==> src/rtl/dds_sweep_ctrl.sv <==
// Frequency-sweep scheduler for the DDS: latches a sweep descriptor on start and walks
// f_word from f_start towards f_stop, holding each value for a programmed dwell.
module dds_sweep_ctrl #(
  parameter int unsigned FW_W    = 32,
  parameter int unsigned PW_W    = 12,
  parameter int unsigned DWELL_W = 24,
  parameter int unsigned CNT_W   = 16
) (
  input  logic               axi_clk_i,
  input  logic               rst_i,
  input  logic               start_i,
  input  logic               abort_i,
  input  logic               mode_i,
  input  logic [FW_W-1:0]    f_start_i,
  input  logic [FW_W-1:0]    f_stop_i,
  input  logic [FW_W-1:0]    f_step_i,
  input  logic [DWELL_W-1:0] dwell_i,
  input  logic [PW_W-1:0]    p_word_in_i,
  input  logic [1:0]         wave_type_in_i,
  output logic               dds_en_o,
  output logic [FW_W-1:0]    f_word_o,
  output logic [PW_W-1:0]    p_word_o,
  output logic [1:0]         wave_type_o,
  output logic               upd_o,
  output logic               busy_o,
  output logic               done_o,
  output logic [CNT_W-1:0]   step_cnt_o
);

  typedef enum logic [2:0] {StIdle, StLoad, StDwell, StStep, StHold} state_e;

  state_e state_q, state_d;

  logic [FW_W-1:0]    fstart_q, fstart_d, fstop_q, fstop_d, fstep_q, fstep_d;
  logic [DWELL_W-1:0] dwell_q, dwell_d, cnt_q, cnt_d;
  logic [PW_W-1:0]    pw_q, pw_d;
  logic [1:0]         wave_q, wave_d;
  logic               mode_q, mode_d, up_q, up_d;

  logic               dds_en_q, dds_en_d, upd_q, upd_d, busy_q, busy_d, done_q, done_d;
  logic [FW_W-1:0]    f_word_q, f_word_d;
  logic [PW_W-1:0]    p_word_q, p_word_d;
  logic [1:0]         wave_type_q, wave_type_d;
  logic [CNT_W-1:0]   step_cnt_q, step_cnt_d, step_cnt_inc;

  // Extra MSB captures carry (up) or borrow (down) so the clamp never wraps.
  logic [FW_W:0]      sum_w, dif_w;
  logic [FW_W-1:0]    nxt_w;
  logic               last_w;

  always_comb begin
    sum_w  = {1'b0, f_word_q} + {1'b0, fstep_q};
    dif_w  = {1'b0, f_word_q} - {1'b0, fstep_q};
    nxt_w  = up_q ? sum_w[FW_W-1:0] : dif_w[FW_W-1:0];
    last_w = (fstep_q == '0) || (f_word_q == fstop_q) ||
             (up_q ? (sum_w[FW_W] || (sum_w[FW_W-1:0] >= fstop_q))
                   : (dif_w[FW_W] || (dif_w[FW_W-1:0] <= fstop_q)));
    step_cnt_inc = (step_cnt_q == '1) ? step_cnt_q : step_cnt_q + CNT_W'(1);
  end

  always_comb begin
    state_d     = state_q;
    fstart_d    = fstart_q;
    fstop_d     = fstop_q;
    fstep_d     = fstep_q;
    dwell_d     = dwell_q;
    pw_d        = pw_q;
    wave_d      = wave_q;
    mode_d      = mode_q;
    up_d        = up_q;
    cnt_d       = cnt_q;
    dds_en_d    = dds_en_q;
    f_word_d    = f_word_q;
    p_word_d    = p_word_q;
    wave_type_d = wave_type_q;
    step_cnt_d  = step_cnt_q;
    upd_d       = 1'b0;
    done_d      = 1'b0;

    if (abort_i && (state_q != StIdle)) begin
      state_d  = StIdle;
      dds_en_d = 1'b0;
    end else begin
      case (state_q)
        StIdle: begin
          if (start_i) begin
            fstart_d = f_start_i;
            fstop_d  = f_stop_i;
            fstep_d  = f_step_i;
            dwell_d  = (dwell_i == '0) ? DWELL_W'(1) : dwell_i;
            pw_d     = p_word_in_i;
            wave_d   = wave_type_in_i;
            mode_d   = mode_i;
            up_d     = (f_start_i <= f_stop_i);
            state_d  = StLoad;
          end
        end
        StLoad: begin
          f_word_d    = fstart_q;
          p_word_d    = pw_q;
          wave_type_d = wave_q;
          dds_en_d    = 1'b1;
          upd_d       = 1'b1;
          step_cnt_d  = CNT_W'(1);
          cnt_d       = dwell_q - DWELL_W'(1);
          state_d     = StDwell;
        end
        StDwell: begin
          if (cnt_q == '0) state_d = StStep;
          else             cnt_d   = cnt_q - DWELL_W'(1);
        end
        StStep: begin
          if (!last_w) begin
            f_word_d   = nxt_w;
            upd_d      = 1'b1;
            step_cnt_d = step_cnt_inc;
            cnt_d      = dwell_q - DWELL_W'(1);
            state_d    = StDwell;
          end else begin
            f_word_d = fstop_q;
            if (f_word_q != fstop_q) begin
              upd_d      = 1'b1;
              step_cnt_d = step_cnt_inc;
            end
            if (mode_q) begin
              state_d = StLoad;
            end else begin
              state_d = StHold;
              done_d  = 1'b1;
            end
          end
        end
        StHold: begin
          if (start_i) state_d = StLoad;
        end
        default: state_d = StIdle;
      endcase
    end

    busy_d = (state_d == StLoad) || (state_d == StDwell) || (state_d == StStep);
  end

  always_ff @(posedge axi_clk_i or posedge rst_i) begin
    if (rst_i) begin
      state_q     <= StIdle;
      fstart_q    <= '0;
      fstop_q     <= '0;
      fstep_q     <= '0;
      dwell_q     <= '0;
      pw_q        <= '0;
      wave_q      <= '0;
      mode_q      <= 1'b0;
      up_q        <= 1'b0;
      cnt_q       <= '0;
      dds_en_q    <= 1'b0;
      f_word_q    <= '0;
      p_word_q    <= '0;
      wave_type_q <= '0;
      step_cnt_q  <= '0;
      upd_q       <= 1'b0;
      busy_q      <= 1'b0;
      done_q      <= 1'b0;
    end else begin
      state_q     <= state_d;
      fstart_q    <= fstart_d;
      fstop_q     <= fstop_d;
      fstep_q     <= fstep_d;
      dwell_q     <= dwell_d;
      pw_q        <= pw_d;
      wave_q      <= wave_d;
      mode_q      <= mode_d;
      up_q        <= up_d;
      cnt_q       <= cnt_d;
      dds_en_q    <= dds_en_d;
      f_word_q    <= f_word_d;
      p_word_q    <= p_word_d;
      wave_type_q <= wave_type_d;
      step_cnt_q  <= step_cnt_d;
      upd_q       <= upd_d;
      busy_q      <= busy_d;
      done_q      <= done_d;
    end
  end

  assign dds_en_o    = dds_en_q;
  assign f_word_o    = f_word_q;
  assign p_word_o    = p_word_q;
  assign wave_type_o = wave_type_q;
  assign upd_o       = upd_q;
  assign busy_o      = busy_q;
  assign done_o      = done_q;
  assign step_cnt_o  = step_cnt_q;

endmodule

==> config.mk <==
export PLATFORM = ihp-sg13g2
export DESIGN_NAME = dds_sweep_ctrl
export DESIGN_NICKNAME = d
export VERILOG_FILES = /design/src/rtl/dds_sweep_ctrl.sv
export SDC_FILE = /design/constraint.sdc
export NUM_CORES = 1
export LEC_CHECK = 0
export BUFFER_PORTS_ARGS = -buffer_cell sg13g2_buf_2
export CAP_MARGIN = 30
export CORE_ASPECT_RATIO = 0.7
export CORE_UTILIZATION = 42
export CTS_CLUSTER_DIAMETER = 100
export DETAILED_ROUTE_END_ITERATION = 12
export GPL_TIMING_DRIVEN = 1
export PLACE_DENSITY_LB_ADDON = 0.08
export SYNTH_ARGS = -nofsm -noshare
export SYNTH_HDL_FRONTEND = slang
export SYNTH_SLANG_ARGS = --single-unit
export TNS_END_PERCENT = 5
==> constraint.sdc <==
create_clock -name axi_clk_i -period 6.1 [get_ports axi_clk_i]
set_input_delay 0.915 -clock axi_clk_i [delete_from_list [all_inputs] [get_ports axi_clk_i]]
set_output_delay 0.915 -clock axi_clk_i [all_outputs]
set_load 0.01 [all_outputs]
==> flow_metrics.tcl <==
set metrics [dict create \
    synth_top_cell_by_area "dfrbpq_1" \
    fin_nets 3103 \
    first_global_vias 21000 \
    dieWidth_um 396 \
    yosysMostFrequentCell "o21ai_1" \
    tightest_slew_ns 0.889 \
    h-tree-depth 3 \
    timing.rr.end "f_word_o[4]" \
    synthesis.nets 2981 \
    fin_skew_ns 0.0104 \
    fin_crit_sh_pct 77.3 \
    final_antenna_net_count 0 \
    insertion_delay_ns 0.27 \
    holdPathStages 2 \
    drv_fanout 0 \
    netlist.area_leader.share_pct 29.3 \
    wl_per_cell_um 35.9 \
    grt_setup_unrepaired "no" \
    netlist_area_mm2 0.0383 \
    max_slew_margin_pct 64.6 \
    numCtsBuffers 40 \
    final_max_slew_viol_count 0 \
    required_ns 6.17 \
    hold_path_class "flop to flop" \
    syn_inst 2842 \
    crit_path_end_kind "flop" \
    hold_buffers 0 \
    viasPerCell 7.03 \
    hold_violations 0 \
    clock-sinks 229 \
    final_layout_size_suffix_gt1_share_pct 9.83 \
    path_class "flop to flop" \
    fin_ws_ns 1.39 \
    cts-resized-gates 0 \
    grt-ovfl-total 0 \
    critical_path_arrival_ns 4.79 \
    setup_tns_ns 0 \
    antenna_cells 0 \
    cts_tree "done" \
    start_kind "flop" \
    drc 0 \
    cap_violations 0 \
    antenna_found_initial 0 \
    reg2reg_setup_slack_ns 1.39 \
    die_y_um 288 \
    clock.fmax_mhz 212 \
    synth-seq-cells 229 \
    synth_cell_types 39 \
    metal4_length_um 4120 \
    clk_pin_slew_ns 0.03 \
    area_growth_pct 4.67 \
    initial_core_util_pct 42.6 \
    cp_max_fo 8 \
    holdPathEnd "fstart_q[20]" \
    portBuffers 204 \
    core_mm2 0.0899 \
    grt_usage_pct 11.9 \
    root_buffer "buf_16" \
    ys.flop_type "dfrbpq_1" \
    avgSynthCellArea_um2 13.5 \
    io_pins 205 \
    place_ws_ns 1.48 \
    drtPass1Iterations 7 \
    status "completed" \
    finalCriticalPeriod_ns 4.71 \
    synth_area_leaders "dfrbpq_1 29%, mux2_1 7.9%, o21ai_1 6.6%, nor2_1 4.7%, buf_1 4.0%" \
    synthTopCellsByCount "277 x o21ai_1, 248 x nor2_1, 229 x dfrbpq_1, 212 x buf_1, 200 x nand2_1" \
    place_congestion 0.541 \
    multiInputGateArea_mm2 0.0228 \
    dr_wl_metal3_um 53300 \
    row_count 66 \
    yosys_warnings 1 \
    ff2ff_path_depth 18 \
    wl_metal2_um 48600 \
    drt_iter0_drc 1319 \
    holdCritStartpoint "fstart_q[20]" \
    fillerInstances 5618 \
    nWellTaps 0 \
    seqCellArea_mm2 0.0112 \
    ys_seq_area_share_pct 29.3 \
    routed_wl_um 107000 \
    grt_max_degree 9 \
    die_area_mm2 0.114 \
    cts_setup_buffers 0 \
    post-dp-hpwl_um 88000 \
    grt_pass1_wl_um 157000 \
    clockBufferDepth 3 \
    vias 20900 \
    setup_violations 0 \
    timing.rr.start "f_word_o[2]" \
]
## stage by stage
stage	cells	cell area, um2	hold WS, ns	utilization (%)
CTS	2969	40100	0.287	44.6
detailed placement	2922	38100	0.279	42.4
finish	2969	40100	0.285	44.6
floorplan	2842	38300	0.261	-
global placement	2922	38100	0.272	42.4
global route	2969	40100	0.297	44.6
## registers in the layout, summed over array words and instances, names as in the netlist, 2 cells and up
name / cells
state_q: 3
pw_q: 12
step_cnt_o: 16
wave_q: 2
p_word_o: 12
cnt_q: 24
f_word_o: 32
dwell_q: 24
wave_type_o: 2
fstop_q: 32
fstep_q: 32
fstart_q: 32
## worst max-delay path: stages (launching register included)
cell and delay, ns:
dfrbpq_1 0.19, buf_1 0.15, a221oi_1 0.29, o21ai_1 0.21
a21o_1 0.25, a221oi_1 0.73, a221oi_1 0.48, a21oi_2 0.15
xnor2_1 0.19, a21oi_1 0.14, o21ai_1 0.10, and4_1 0.20
a221oi_1 0.12, o21ai_1 0.40, buf_1 0.27, buf_1 0.17
and2_1 0.12, a221oi_1 0.09, o21ai_1 0.25
## layout make-up
| type | instances | area share, % |
|---|---|---|
| clock buffer | 42 | 4.75 |
| clock inverter | 5 | 0.0860 |
| inverter | 94 | 1.28 |
| multi-input combinational | 2155 | 56.9 |
| sequential | 229 | 28.0 |
| timing repair buffer | 444 | 8.96 |
## routing by layer
layer,GRT usage [%],share of wire [%]
Metal3,21.7,50
Metal4,0.231,3.9
Metal5,0.184,0.44
Metal2,25.8,46
## kinds of logic after synthesis
family / synth area share (%)
compound gates: 18.8
flops: 29.3
buf+inv: 11.1
xor+xnor: 5.99
simple gates: 26.9
mux: 7.91
## layout by cell type (no fill, tap or decap), drive strengths merged
master and n:
buf 486, o21ai 277, nor2 252, dfrbpq 229, nand2 201, a21oi 175
mux2 167, a221oi 104, inv 99, nand3 94, nor3 93, xnor2 92
and2 91, nand2b 90, nor4 85, a21o 81, nor2b 77, xor2 66
nand4 57, or2 54, a22oi 42, and3 13, nand3b 12, or3 12
or4 12, and4 8
## worst max path at each step
stage / startpoint / end / slack [ns] / cells after the start
6_report: f_word_o[2] / f_word_o[4] / 1.39 / 18
5_1_grt: f_word_o[1] / f_word_o[23] / 1.07 / 19
4_1_cts: f_word_o[2] / f_word_o[8] / 1.44 / 18
3_5_place_dp: f_word_o[2] / f_word_o[8] / 1.48 / 18
3_3_place_gp: f_word_o[2] / f_word_o[8] / 1.66 / 18
2_1_floorplan: rst_i / busy_o / 1.10 / 1
Power is left out: the tool's default activity adds up to more than one toggle a clock period on the data nets, which glitch-free logic cannot reach.
